===== src/rtl/run_dump_controller.sv =====
// run_dump_controller
//   End-of-run monitor for the Processador core. Watches the fetch stream
//   for a halt (sentinel instruction or invalid fetch, or an optional cycle
//   timeout), waits a drain interval so in-flight writes settle, then walks
//   the register file followed by the data memory through their async read
//   ports. Each entry is offered on a valid/ready dump channel.
//
//   Optional feature macro: DUMP_SKIP_ZERO_EN
//     When defined, entries whose read data is zero are not presented; the
//     walk still spends one cycle on each of them.
module run_dump_controller #(
    parameter int                 DATA_W       = 32,
    parameter int                 INSTR_W      = 32,
    parameter int                 NUM_REGS     = 32,
    parameter int                 MEM_DEPTH    = 64,
    parameter logic [INSTR_W-1:0] HALT_INSTR   = {INSTR_W{1'b0}},
    parameter int                 DRAIN_CYCLES = 5,
    parameter int                 TIMEOUT      = 0,
    localparam int RA_W  = $clog2(NUM_REGS),
    localparam int MA_W  = $clog2(MEM_DEPTH),
    localparam int IDX_W = $clog2(MEM_DEPTH > NUM_REGS ? MEM_DEPTH : NUM_REGS)
) (
    input  logic               clock,
    input  logic               reset,
    input  logic [INSTR_W-1:0] instr_in,
    input  logic               instr_valid,
    output logic [RA_W-1:0]    reg_rd_addr,
    input  logic [DATA_W-1:0]  reg_rd_data,
    output logic [MA_W-1:0]    mem_rd_addr,
    input  logic [DATA_W-1:0]  mem_rd_data,
    output logic               dump_valid,
    input  logic               dump_ready,
    output logic               dump_is_mem,
    output logic [IDX_W-1:0]   dump_index,
    output logic [DATA_W-1:0]  dump_data,
    output logic               halted,
    output logic               done,
    output logic               timed_out,
    output logic [31:0]        cycle_count
);

    localparam int               DC_W     = $clog2(DRAIN_CYCLES + 1);
    localparam logic [DC_W-1:0]  DRAIN_M1 = DC_W'(DRAIN_CYCLES - 1);
    localparam logic [IDX_W-1:0] REG_LAST = IDX_W'(NUM_REGS - 1);
    localparam logic [IDX_W-1:0] MEM_LAST = IDX_W'(MEM_DEPTH - 1);
    localparam bit               TO_EN    = (TIMEOUT != 0);
    localparam logic [31:0]      TO_M1    = 32'(TIMEOUT - 1);

    typedef enum logic [2:0] {
        S_RUN,
        S_DRAIN,
        S_DUMP_REG,
        S_DUMP_MEM,
        S_DONE
    } state_t;

    state_t             state_q, state_d;
    logic [IDX_W-1:0]   index_q;
    logic [DC_W-1:0]    drain_q;
    logic [31:0]        cycle_q;
    logic               timed_out_q;
    // A word that was offered but not taken is frozen here so the sink
    // sees it unchanged even if the backing storage changes underneath.
    logic               hold_vld_q;
    logic [DATA_W-1:0]  hold_data_q;

    logic               halt_now;
    logic               force_now;
    logic               drain_last;
    logic               in_dump;
    logic [DATA_W-1:0]  src_data;
    logic               src_zero;
    logic               present;
    logic               advance;
    logic               idx_last;

    // Halt sources: a real halt always wins over a coincident timeout.
    always_comb begin
        halt_now  = 1'b0;
        force_now = 1'b0;
        if (state_q == S_RUN) begin
            halt_now  = !instr_valid || (instr_in == HALT_INSTR);
            force_now = TO_EN && (cycle_q == TO_M1) && !halt_now;
        end
    end

    // Dump datapath: read-port addressing, presentation and handshake.
    always_comb begin
        in_dump     = (state_q == S_DUMP_REG) || (state_q == S_DUMP_MEM);
        dump_is_mem = (state_q == S_DUMP_MEM);
        reg_rd_addr = '0;
        mem_rd_addr = '0;
        src_data    = '0;
        if (state_q == S_DUMP_REG) begin
            reg_rd_addr = index_q[RA_W-1:0];
            src_data    = reg_rd_data;
        end else if (state_q == S_DUMP_MEM) begin
            mem_rd_addr = index_q[MA_W-1:0];
            src_data    = mem_rd_data;
        end
`ifdef DUMP_SKIP_ZERO_EN
        src_zero = (src_data == '0);
`else
        src_zero = 1'b0;
`endif
        // An already-offered word stays offered until it is taken.
        present    = hold_vld_q || !src_zero;
        dump_valid = in_dump && present;
        dump_data  = '0;
        if (in_dump)
            dump_data = hold_vld_q ? hold_data_q : src_data;
        dump_index = index_q;
        // Skipped entries advance unconditionally; presented ones need ready.
        advance    = in_dump && (present ? dump_ready : 1'b1);
        idx_last   = (state_q == S_DUMP_MEM) ? (index_q == MEM_LAST)
                                             : (index_q == REG_LAST);
        drain_last = (drain_q == DRAIN_M1);
        halted     = (state_q != S_RUN);
        done       = (state_q == S_DONE);
        timed_out  = timed_out_q;
        cycle_count = cycle_q;
    end

    // Next-state logic for the run / drain / dump sequence.
    always_comb begin
        state_d = state_q;
        case (state_q)
            S_RUN:      if (halt_now || force_now)  state_d = S_DRAIN;
            S_DRAIN:    if (drain_last)             state_d = S_DUMP_REG;
            S_DUMP_REG: if (advance && idx_last)    state_d = S_DUMP_MEM;
            S_DUMP_MEM: if (advance && idx_last)    state_d = S_DONE;
            default:                                state_d = state_q;
        endcase
    end

    // State register.
    always_ff @(posedge clock) begin
        if (reset)
            state_q <= S_RUN;
        else
            state_q <= state_d;
    end

    // Run-cycle counter: counts RUN cycles that do not end the run, saturating.
    always_ff @(posedge clock) begin
        if (reset)
            cycle_q <= '0;
        else if (state_q == S_RUN && !halt_now && !force_now && cycle_q != '1)
            cycle_q <= cycle_q + 32'd1;
    end

    // Timeout flag, sticky until reset.
    always_ff @(posedge clock) begin
        if (reset)
            timed_out_q <= 1'b0;
        else if (force_now)
            timed_out_q <= 1'b1;
    end

    // Drain interval counter, cleared whenever not draining.
    always_ff @(posedge clock) begin
        if (reset || state_q != S_DRAIN)
            drain_q <= '0;
        else
            drain_q <= drain_q + DC_W'(1);
    end

    // Entry index: wraps to 0 at the reg->mem and mem->done boundaries.
    always_ff @(posedge clock) begin
        if (reset)
            index_q <= '0;
        else if (advance)
            index_q <= idx_last ? '0 : index_q + IDX_W'(1);
    end

    // Stall capture: freeze an offered word until the sink takes it.
    always_ff @(posedge clock) begin
        if (reset) begin
            hold_vld_q  <= 1'b0;
            hold_data_q <= '0;
        end else if (!in_dump || advance) begin
            hold_vld_q  <= 1'b0;
        end else if (dump_valid && !dump_ready) begin
            hold_vld_q  <= 1'b1;
            hold_data_q <= dump_data;
        end
    end

endmodule

===== config.mk =====
export PLATFORM = ihp-sg13g2
export DESIGN_NAME = run_dump_controller
export DESIGN_NICKNAME = d
export VERILOG_FILES = /design/src/rtl/run_dump_controller.sv
export SDC_FILE = /design/constraint.sdc
export NUM_CORES = 1
export LEC_CHECK = 0
export ABC_CLOCK_PERIOD_IN_PS = 1340
export BUFFER_PORTS_ARGS = -buffer_cell sg13g2_buf_1
export CAP_MARGIN = 15
export CORE_UTILIZATION = 40
export DETAILED_ROUTE_END_ITERATION = 12
export PLACE_DENSITY_LB_ADDON = 0.1
export SYNTH_ARGS = -nofsm -noshare
export SYNTH_HDL_FRONTEND = slang
export SYNTH_SLANG_ARGS = --single-unit

===== constraint.sdc =====
create_clock -name clock -period 1.34 [get_ports clock]
set_input_delay 0.201 -clock clock [delete_from_list [all_inputs] [get_ports clock]]
set_output_delay 0.201 -clock clock [all_outputs]
set_load 0.02 [all_outputs]

## Word-level counts from Yosys, hierarchy flattened

Index checks and enable logic that the tools add are counted.
Widths: inputs -> output; s select.

- Register bits after elaboration: 77
- Input port bits: 100
- Output and inout port bits: 86
- Word-level logic and storage cells: 58

- $add $sub $neg: 3
- Equal/unequal tests: 13
- Multiplexer cells: 15
- Bitwise gates (word level): 1
- Reductions and logical operators: 20

Operators with widths:

| operator | number |
|---|---|
| $mux 32 | 4 |
| $add 32x1->32 const B | 1 |
| $logic_not 32->1 | 1 |
| $ne 32x32->1 const B | 1 |
| $mux 6 | 3 |
| $mux 3 | 4 |
| $pmux 3 s4 | 1 |
| $add 6x1->6 const B | 1 |
| $eq 3x2->1 const B | 2 |
| $eq 3x3->1 const B | 2 |
| $eq 6x5->1 const B | 1 |
| $eq 6x6->1 const B | 1 |
| $logic_and 1x1->1 | 5 |
| $mux 5 | 1 |
| $reduce_and 5->1 | 1 |
| $logic_not 1->1 | 4 |
| $logic_or 1x1->1 | 4 |
| $ne 2x1->1 const B | 2 |
| $ne 2x2->1 const B | 2 |
| $reduce_bool 4->1 | 1 |
| $add 3x1->3 const B | 1 |
| $eq 3x1->1 const B | 1 |
| $logic_not 3->1 | 1 |
| $ne 3x1->1 const B | 1 |
| 5 further kinds | 6 |

## Logic depth before layout (Yosys ltp)

Gate-level depths: netlist of run 1.

- Depth in word-level cells: 6
- Mapped depth: 8
- Mapped depth without buffers: 6

## Worst setup path after synthesis of run 1

No wires, ideal clock.

- Path kind: register to register
- From: register cycle_q[1] (netlist: cycle_count[1])
- To: register cycle_q[20] (netlist: cycle_count[20])
- Setup time: 0.122 ns
- Arrival time: 1.309 ns
- Data required time: 1.218 ns
- Path slack: -0.090 ns
- Cell stages (with the launch flop): 9
- Buffers on the path: 3
- Period minus slack after synthesis: 1.430 ns
- Path through: dfrbpq_1 > nand4_1 > buf_4 > or4_1 > buf_4 > or2_1 > buf_4 > nor4_1 > mux2_1

- Word-level cells in the longest chain between the ends: 2
- Elaborated cells between the ends (all ways): 3
- Those cells by class: 1 x add/sub; 1 x eq/ne; 1 x reduce/logical

Ends and longest elaborated chain:

| what | RTL line | source |
|---|---|---|
| start, declared | 60 | `logic [31:0] cycle_q;` |
| start signal, assigned | 149 | `cycle_q <= cycle_q + 32'd1;` |
| parallel branches: the longest is 2 deep, another holds $add 32x1->32 | - |  |

Parallel ways; which one is timed is not known.
A chain may end at the register's enable or synchronous reset.

## Worst setup path in the final report of run 1

- From: register cycle_q[0] (netlist: cycle_count[0])
- To: register cycle_q[18] (netlist: cycle_count[18])

The elaborated chain is that of the path after synthesis.

==> impl_results.md, run 1 <==
* Outcome: complete, but fails checks
* Failing checks: fanout limit, setup timing
* Final Wtd Congestion at 0.6278
* Synth Area per Inst at 14.75 µm²
* Seq/Total Area, Yosys at 0.4185
* CTS Buffer Depth at 2
* GRT overflow at 0
* Switching pwr at 2.033 mW
* Drt first pass iters at 4
* Initial antenna violation count at 0
* Port buffer count at 184
* Storage element area at 3794 µm²
* Pre-CTS WS at -0.1117 ns
* Slew headroom at 0.8689
* Seq cells post-synth at 77
* DRT Metal2 WL at 11.97 mm
* Crit Path Class: reg -> reg
* Combinational share of power at 0.288
* First-pass GRT wire length at 33.42 mm
* Final ANT Viol Nets at 0
* Hold Fails Final Rpt at 0
* # IOs at 186
* Power Total at 8.465 mW
* WP data arrival at 1.52 ns
* Worst-Margin Slew at 0.3287 ns
* Worst path top cell family by delay: simple AND/OR/NAND/NOR gates
* Most common cell after layout, fill and taps aside: buf_1
* DRC at 0
* Final Core Density at 0.6102
* Required @ worst endpoint at 1.52 ns
* Layout Nets at 1,079
* Die H at 185.1 µm
* HPWL Detailed at 17.21 mm
* P&R area growth vs syn at 49.46%
* Setup TNS at -0.01395 ns
* Gate Count Post-Synth at 611
* Standard-cell rows at 39
* Clock transition at the registers of the reported paths at 0.03 ns
* CP Capture Type: flip-flop
* Metal3 Wirelength at 9.483 mm
* Top FF cell, synth: dfrbpq_1
* GRT Total Usage at 0.08314
* Routed length per instance at 22.03 µm
* CTS tree: built
* Ys Warns at 1
* Vias in the first global route at 5,304
* Wire length on Metal4 at 392 µm
* Fmax at 740.8 MHz
* Cells along the critical path: nand4_1 -> or4_1 -> or2_1 -> buf_4 -> nor4_2 -> mux2_1
* Period utilization at 1.007
* Leakage at 615.1 nW
* Total CTS buffers at 17
* Bufs and invs on worst path at 1
* Distinct cells, synth at 33
* CP max FO at 6
* Fillers at 1,202
* Hold crit path type: in -> reg
* Core area at 22,080 µm²
* Initial core utilization at 0.4083
* Clock skew at 0.004182 ns
* Slowest-stage cell, CP: or4_1
* CTS Sinks at 77
* Clock root buffer: buf_8
* Max-cap violations at 0
* Non-filler cells, final at 992
* Multi-input gate area at 5160 µm²
* Htree depth at 4
* Via/cell ratio at 5.208
* CP peak stage delay at 0.32 ns
* Final-report max-slew violation count at 0
* Peak VDD IR at 14.07 mV
* Layout cell share with drive strength beyond 1 at 0.2046
* Clock share of power at 0.318
* Final wirelength at 21.85 mm
* Die ar. at 34,270 µm²
* Seq pwr share at 0.394
* Final Critical Period at 1.350 ns
* Clock latency on the worst-skew pair at 0.29 ns
* N_diodes at 0
* Mapped Area at 9014 µm²
* Pwr Density at 628.3 nW/µm²
* Max-fanout violation count at 1
* Switching power share of the total at 0.2402
* Pint at 6.431 mW
* Iteration-0 DRC Markers at 254
* Final Setup Violations at 4
* Most frequent cells in the layout: buf_1 (251), tiehi (77), nor2_1 (66), dfrbpq_1 (65), nand2_1 (58)
* Vias after detailed routing at 5,166
* Worst setup slack after layout at -0.009859 ns
* Dpl cells at 930
* Largest net degree at the start of global routing at 17
* Die width at 185.1 µm
* Tap cells at 0
* Critical path startpoint category: flip-flop
* RSZ-0062 raised after global routing: yes
-- metrics by stage --
stage               area (µm²)  hold slack [ns]
finish                   13470           0.1986
global route             13470           0.2063
CTS                      12840           0.1888
detailed placement       11500           0.2912
global placement         11500           0.2873
floorplan                 9674           0.2706
-- path summary, 6_finish.rpt --
kind                                 startpoint         endpoint  slack [ns]  cells past startpoint
worst max-delay path             cycle_count[0]  cycle_count[18]       -0.01                      6
worst min-delay path                      reset  cycle_count[30]        0.20                      2
worst max register to register   cycle_count[0]  cycle_count[18]       -0.01                      6
worst min register to register  hold_data_q[24]  hold_data_q[24]        0.30                      2
-- layer usage --
metal   up-vias  GRT usage  share of wire
Metal1     2833          -              -
Metal2     2251     0.2120           0.55
Metal3       82     0.1288           0.43
Metal4        0  0.0003929          0.018
Metal5        -          0              0
-- kinds of logic (layout without fill, tap and decap cells) --
kind of cell,count (synthesis),after routing,synth area share
mux,53,53,0.1067
other cells,2,78,0.001610
xor+xnor,7,7,0.01127
buf+inv,70,375,0.06301
simple gates,339,339,0.3315
flops,77,77,0.4185
compound gates,63,63,0.06738
-- power by group through the flow --
stage,registers (mW),clock network [mW],logic [mW]
after floorplan,3.35,0,1.16
after global placement,3.35,0,1.74
after detailed placement,3.35,0,1.76
after CTS,3.33,2.75,2.02
after global routing,3.35,2.84,2.62
final,3.34,2.69,2.43
-- repair_timing --
| item | CTS | global route |
|---|---|---|
| resized for setup | 99 | 63 |
| setup buffers | 8 | 23 |
| hold buffers | 0 | 0 |
| endpoints found under the setup margin | 56 | 72 |
| pin swaps | 11 | 18 |
-- state kept, by name, summed over array words and instances, names as in the netlist --
| name | flops |
|---|---|
| dump_index | 6 |
| state_q | 3 |
| cycle_count | 32 |
| drain_q | 3 |
| hold_data_q | 32 |
| hold_vld_q | 1 |
-- synth_stat cells, drive strengths merged, types with 15 or more instances --
cell type,instances,share of area
nor2b,51,0.051
nor2,93,0.075
nand2,59,0.048
mux2,53,0.11
inv,18,0.011
o21ai,15,0.015
buf,52,0.052
nor4,23,0.028
nor3,55,0.059
a21oi,32,0.032
dfrbpq,77,0.42
-- final cells by class --
cell class | instances | share of cell area
multi-input cells | 462 | 0.3830
repair buffers | 325 | 0.2222
clock buffers | 29 | 0.06209
clock inverters | 3 | 0.001212
inverters | 18 | 0.007811
flip-flops and latches | 77 | 0.2816
tie cells | 78 | 0.04202
Note: power is estimated with default switching activity, not from simulation.
==> inputs of run 2 (changes only) <==
Settings changed: ABC_AREA set to 1, HOLD_SLACK_MARGIN set to 0.03.
==> impl_results.md, run 2 <==
* Cts-stage hold buffer count at 0 (unchanged)
* Compound-cell area share of the yosys netlist at 0.2186 (+0.1512)
* RSZ-0062 raised after global routing: yes
* Leakage at 515.4 nW (-16%)
* Dpl cells at 977 (+5.1%)
* Tap cells at 0 (unchanged)
* # IOs at 186 (unchanged)
* Port buffer count at 184 (unchanged)
* Htree depth at 4 (unchanged)
* Die ar. at 32,520 µm² (-5.1%)
* Final Wtd Congestion at 0.5823 (-7.2%)
* Fillers at 996 (-17%)
* Leading area contributor after synthesis: dfrbpq_1
* CP Capture Type: flip-flop
* Failing checks: fanout limit, setup timing
* Layout Nets at 1,172 (+8.6%)
* Hold Fails Final Rpt at 0 (unchanged)
* Share of the synthesized area in the top cell type at 0.4464 (+0.02792)
* Top FF cell, synth: dfrbpq_1
* Most common cell in the netlist: a21oi_1
* Critical path startpoint category: flip-flop
* Most frequent cells in the layout: buf_1 (284), a21oi_2 (85), o21ai_1 (78), tiehi (77), dfrbpq_1 (70)
* Ys Warns at 1 (unchanged)
* Seq/Total Area, Yosys at 0.4464 (+0.02792)
* Standard-cell rows at 38 (-2.6%)
* Multi-input gate area at 4541 µm² (-12%)
* Distinct cells, synth at 28 (-15%)
* Clock skew at 0.006977 ns (+0.002795 ns)
* Most common cell after layout, fill and taps aside: buf_1
* Largest family of logic cells by synthesized area: compound AO/OA/AOI/OAI gates
* Final Setup Violations at 79 (+75)
* Crit Path Class: reg -> reg
* CTS tree: built
* Core area at 20,820 µm² (-5.7%)
* Die H at 180.3 µm (-2.6%)
* Post-synthesis mux area share at 0 (-0.1067)
* Via/cell ratio at 5.132 (-1.5%)
* Commonest cells post-synth: a21oi_1 (108), o21ai_1 (78), dfrbpq_1 (77), inv_1 (74), nor2_1 (66)
* Simple-Gate Fraction of Synth Area at 0.2156 (-0.1160)
* Synth Area per Inst at 13.58 µm² (-7.9%)
* Clock transition at the registers of the reported paths at 0.03 ns (about the same)
* Setup TNS at -22.10 ns (-22.09 ns)
* Final Critical Period at 1.912 ns (+0.5617 ns)
* Storage element area at 3785 µm² (-0.24%)
* Metal3 Wirelength at 9.753 mm (+2.8%)
* Period utilization at 1.427 (+0.4192)
* Max-cap violations at 0 (unchanged)
* Outcome: complete, but fails checks
* Routed length per instance at 23.20 µm (+5.3%)
* Switching power share of the total at 0.2664 (+0.02628)
* R2r startpoint: cycle_count[1]
* Slew headroom at 0.8919 (+0.02302)
* Largest net degree at the start of global routing at 17 (unchanged)
* P&R area growth vs syn at 73.74%
* Initial antenna violation count at 0 (unchanged)
* Drt first pass iters at 4 (unchanged)
* Vias after detailed routing at 5,568 (+7.8%)
* Hold path start: dump_ready
* Gate Count Post-Synth at 622 (+1.8%)
* Max-fanout violation count at 1 (unchanged)
* Clock latency on the worst-skew pair at 0.29 ns (about the same)
* Mapped Area at 8450 µm² (-6.3%)
* Iteration-0 DRC Markers at 278 (+9.4%)
* Fmax at 523.1 MHz (-29%)
* Seq pwr share at 0.360 (-0.034)
* Seq cells post-synth at 77 (unchanged)
* Worst-Margin Slew at 0.2710 ns (-0.05772 ns)
* Final wirelength at 25.17 mm (+15%)
* Pwr Density at 671.7 nW/µm² (+6.9%)
* Layout cell share with drive strength beyond 1 at 0.3180 (+0.1133)
* HPWL Detailed at 17.32 mm (+0.66%)
* Initial core utilization at 0.4058 (-0.002481)
* Clock root buffer: buf_8
* Peak VDD IR at 11.29 mV (-20%)
* CTS Buffer Depth at 2 (unchanged)
* CP max FO at 8 (+2)
* First-pass GRT wire length at 39.19 mm (+17%)
* Final ANT Viol Nets at 0 (unchanged)
* GRT overflow at 0 (unchanged)
* Final-report max-slew violation count at 0 (unchanged)
* Wire length on Metal4 at 790 µm (+100%)
* Required @ worst endpoint at 1.52 ns (about the same)
* DRC at 0 (unchanged)
* Total CTS buffers at 17 (unchanged)
* N_diodes at 0 (unchanged)
* WP data arrival at 2.09 ns (+0.57 ns)
* Hold crit path type: in -> reg
* Worst setup path startpoint: cycle_count[1]
* Clock share of power at 0.273 (-0.045)
* Vias in the first global route at 5,966 (+12%)
* Non-filler cells, final at 1,085 (+9.4%)
* Pre-CTS WS at -0.4835 ns (-0.3718 ns)
* DRT Metal2 WL at 14.63 mm (+22%)
* CTS Sinks at 77 (unchanged)
* Combinational share of power at 0.367 (+0.079)
* Die width at 180.3 µm (-2.6%)
* Xor/xnor share of the synthesized area at 0.02233 (+0.01106)
* Synth area leaders: dfrbpq_1 (45%), a21oi_1 (12%), o21ai_1 (8.4%)
* Pint at 7.233 mW (+12%)
* GRT Total Usage at 0.1021 (+0.01900)
* Switching pwr at 2.627 mW (+29%)
* Worst setup slack after layout at -0.5716 ns (-0.5617 ns)
[run 2: changes by cell type after synthesis, moves of 10 or more]
cell,previous run,this run
and2_1,14,1
nor2_1,92,66
a22oi_1,14,0
nor3_1,51,16
a21oi_1,32,108
nand2_2,1,16
nand3_1,9,19
o21ai_1,15,78
nor2b_1,51,7
a21oi_2,0,10
inv_1,17,74
mux2_1,53,0
nor4_1,23,10
[run 2: kinds of logic after synthesis]
logic type	Yosys count
xor gates and xnor gates	13
other	2
buffers and inverters	117
AOI/OAI and AO/OA	197
DFF	77
and+or+nand+nor	216
[run 2: final timing paths]
| check | endpoint | slack (ns) | cells past startpoint |
|---|---|---|---|
| hold / removal | hold_vld_q | 0.17 | 2 |
| setup reg to reg | cycle_count[6] | -0.57 | 15 |
| setup / recovery | cycle_count[6] | -0.57 | 15 |
| hold reg to reg | drain_q[0] | 0.27 | 1 |
[run 2: repair_timing]
| action | 4_1_cts | 5_1_grt |
|---|---|---|
| gates resized for setup | 217 | 143 |
| hold endpoints to repair | 0 | 0 |
| pin swaps | 34 | 62 |
| setup buffers | 103 | 66 |
| endpoints found under the setup margin | 89 | 108 |
[run 2: area by class of cell]
| class | instances | area share |
|---|---|---|
| multi-input cells | 426 | 0.3094 |
| repair buffers | 398 | 0.3060 |
| flip-flops and latches | 77 | 0.2578 |
| clock buffers | 29 | 0.05698 |
| tie cells | 78 | 0.03856 |
| inverters | 74 | 0.03016 |
| clock inverters | 3 | 0.001112 |
[run 2: layer usage]
metal	part of all wire	track usage
Metal4	0.031	0.001646
Metal5	0	0
Metal3	0.39	0.1458
Metal2	0.58	0.2769
[run 2: power groups by stage]
stage	combinational [mW]	sequential (mW)	clock (mW)
floorplan	1.17	3.56	0
global placement	1.75	3.57	0
detailed placement	1.78	3.57	0
CTS	3.05	3.55	2.75
global route	3.89	3.57	2.84
finish	3.61	3.55	2.69
[run 2: critical path: stages (launching register included)]
cell,delay [ns]
dfrbpq_2,0.18
nand2_2,0.06
nor2b_2,0.06
nand4_1,0.14
nor3_2,0.13
nand4_1,0.19
nor3_2,0.12
nand4_1,0.14
nor3_2,0.12
nand4_1,0.20
nand2_2,0.12
buf_2,0.12
buf_8,0.09
nor2_2,0.03
nor2_2,0.06
nor2_1,0.04
[run 2: stage by stage]
step           power [mW]  area, µm²    util  hold WS (ns)
2_1_floorplan       4.735       9041       -        0.2447
4_1_cts             9.351      14040  0.6745        0.1269
6_report            9.861      14680  0.7050        0.1659
3_5_place_dp        5.356      11060  0.5311        0.2628
5_1_grt             10.31      14680  0.7050        0.1634
3_3_place_gp        5.311      11060  0.5311        0.2554
==> inputs of run 3 (changes only) <==
Settings changed: BUFFER_PORTS_ARGS -buffer_cell sg13g2_buf_1 to -buffer_cell sg13g2_buf_2.
==> impl_results.md, run 3 (same netlist as run 2, synthesis figures left out) <==
* Outcome: complete, but fails checks
* Failing checks: fanout limit, setup timing
* Final Setup Violations at 78 (-1.3%)
* Final Critical Period at 1.898 ns (-0.01333 ns)
* Final wirelength at 25.62 mm (+1.8%)
* Clock latency on the worst-skew pair at 0.30 ns (about the same)
* Vias in the first global route at 6,178 (+3.6%)
* Layout cell share with drive strength beyond 1 at 0.4273 (+0.1093)
* Max-fanout violation count at 1 (unchanged)
* Initial core utilization at 0.4058 (unchanged)
* Routed length per instance at 23.44 µm (+1.0%)
* Total CTS buffers at 17 (unchanged)
* Die H at 180.3 µm (unchanged)
* Switching power share of the total at 0.2652 (-0.001230)
* Worst hold slack at 0.06488 ns (-0.1010 ns)
* Crit path capture: cycle_count[5]
* Drt first pass iters at 4 (unchanged)
* Standard-cell rows at 38 (unchanged)
* CTS Sinks at 77 (unchanged)
* Final ANT Viol Nets at 0 (unchanged)
* Most frequent cells in the layout: buf_2 (185), buf_1 (155), a21oi_2 (81), o21ai_1 (78), tiehi (77)
* Largest net degree at the start of global routing at 17 (unchanged)
* # IOs at 186 (unchanged)
* Pint at 7.302 mW (+0.96%)
* GRT overflow at 0 (unchanged)
* Worst setup slack after layout at -0.5582 ns (+0.01333 ns)
* Fmax at 526.8 MHz (+0.70%)
* Period utilization at 1.417 (-0.009946)
* R2R depth at 15 (unchanged)
* Critical path depth at 15 (unchanged)
* Non-filler cells, final at 1,093 (+0.74%)
* Setup TNS at -19.73 ns (+2.369 ns)
* CP peak stage delay at 0.19 ns (about the same)
* RSZ-0062 raised after global routing: yes
* Initial antenna violation count at 0 (unchanged)
* Clock skew at 0.008964 ns (+0.001986 ns)
* Switching pwr at 2.636 mW (+0.33%)
* Layout Nets at 1,180 (+0.68%)
* Leakage at 512.6 nW (-0.55%)
* Dpl cells at 963 (-1.4%)
* Area after DPL at 11,390 µm² (+3.0%)
* Cells along the critical path: nand2_2 -> nor2b_2 -> nand4_1 -> nor3_2 -> nand4_1 -> nor3_2 -> nand4_1 -> nor3_2 -> nand4_1 -> nand2_2 -> buf_8 -> buf_16 -> nor2b_1 -> nor2_1 -> nor2_1
* Worst path top cell family by delay: simple AND/OR/NAND/NOR gates
* Hold crit path type: in -> reg
* Power Total at 9.938 mW (+0.79%)
* Slowest-stage cell, CP: dfrbpq_2
* Worst hold path depth at 2 (unchanged)
* N_diodes at 0 (unchanged)
* Pwr Density at 663.6 nW/µm² (-1.2%)
* HPWL Detailed at 17.34 mm (+0.11%)
* Most common cell after layout, fill and taps aside: buf_2
* Combinational share of power at 0.371 (+0.004)
* CTS Buffer Depth at 2 (unchanged)
* First-pass GRT wire length at 40.99 mm (+4.6%)
* Core area at 20,820 µm² (unchanged)
* R2r startpoint: cycle_count[1]
* Slew headroom at 0.8992 (+0.007241)
* Required @ worst endpoint at 1.52 ns (about the same)
* Final-report max-slew violation count at 0 (unchanged)
* Port buffer count at 184 (unchanged)
* Hold Fails Final Rpt at 0 (unchanged)
* Crit path top cell by count: nand4_1
* Max-cap violations at 0 (unchanged)
* Worst-Margin Slew at 0.2529 ns (-0.01816 ns)
* P&R area growth vs syn at 77.24%
* Via/cell ratio at 5.204 (+1.4%)
* Vias after detailed routing at 5,688 (+2.2%)
* Clock share of power at 0.271 (-0.002)
* Crit Path Class: reg -> reg
* Seq pwr share at 0.358 (-0.002)
* Die ar. at 32,520 µm² (unchanged)
* Fillers at 946 (-5.0%)
* CP max FO at 8 (unchanged)
* Clock root buffer: buf_8
* WP data arrival at 2.08 ns (about the same)
* Clock transition at the registers of the reported paths at 0.03 ns (about the same)
* Worst setup path startpoint: cycle_count[1]
* Critical path startpoint category: flip-flop
* Tap cells at 0 (unchanged)
* RR Endpoint: cycle_count[5]
* CP Capture Type: flip-flop
* Htree depth at 4 (unchanged)
* Cts-stage hold buffer count at 0 (unchanged)
* DRC at 0 (unchanged)
* GRT Total Usage at 0.1072 (+0.005102)
* Iteration-0 DRC Markers at 296 (+6.5%)
* Final Wtd Congestion at 0.5871 (+0.82%)
* Die width at 180.3 µm (unchanged)
* Finished Cell Area at 14,980 µm² (+2.0%)
* Peak VDD IR at 8.880 mV (-21%)
* CTS tree: built
* Worst R2R Setup Slack at -0.56 ns (about the same)
* Bufs and invs on worst path at 2 (unchanged)
==> run 3: worst min-delay path by stage <==
stage | slack (ns) | startpoint | to
2_1_floorplan | 0.24 | drain_q[0] | drain_q[0]
3_3_place_gp | 0.25 | drain_q[0] | drain_q[0]
3_5_place_dp | 0.27 | drain_q[0] | drain_q[0]
4_1_cts | 0.06 | dump_ready | hold_vld_q
5_1_grt | 0.05 | dump_ready | hold_vld_q
6_report | 0.06 | dump_ready | hold_vld_q
==> run 3: layout make-up <==
class | count | area [µm²] | share of cell area
clock buffer | 29 | 836.4 | 0.05585
inverter | 74 | 453.6 | 0.03029
multi-input combinational | 426 | 4472 | 0.2986
clock inverter | 3 | 16.33 | 0.001090
tie | 78 | 566.1 | 0.03780
sequential | 77 | 3785 | 0.2527
timing repair buffer | 406 | 4846 | 0.3236
==> run 3: what timing repair did <==
action	in CTS	in global routing
hold endpoints to repair	0	0
pin swaps	49	53
setup buffers	177	54
setup endpoints to repair	78	112
resized for setup	181	109
==> run 3: power groups by stage <==
| stage | clock network, mW | registers (mW) | logic (mW) |
|---|---|---|---|
| global placement | 0 | 3.57 | 1.89 |
| global route | 2.85 | 3.57 | 3.96 |
| finish | 2.70 | 3.56 | 3.69 |
| floorplan | 0 | 3.56 | 1.17 |
| CTS | 2.75 | 3.55 | 3.22 |
| detailed placement | 0 | 3.57 | 1.91 |
==> run 3: layer usage <==
| layer | routed length [µm] | track usage |
|---|---|---|
| Metal2 | 14600 | 0.2950 |
| Metal4 | 901 | 0.004665 |
| Metal3 | 10110 | 0.1476 |
| Metal5 | 0 | 0 |
==> run 3: through the flow <==
step | utilization | setup slack [ns]
2_1_floorplan | - | -0.6104
3_3_place_gp | 0.5469 | -0.4472
3_5_place_dp | 0.5469 | -0.5498
4_1_cts | 0.7158 | -0.5130
5_1_grt | 0.7192 | -0.7338
6_report | 0.7192 | -0.5582
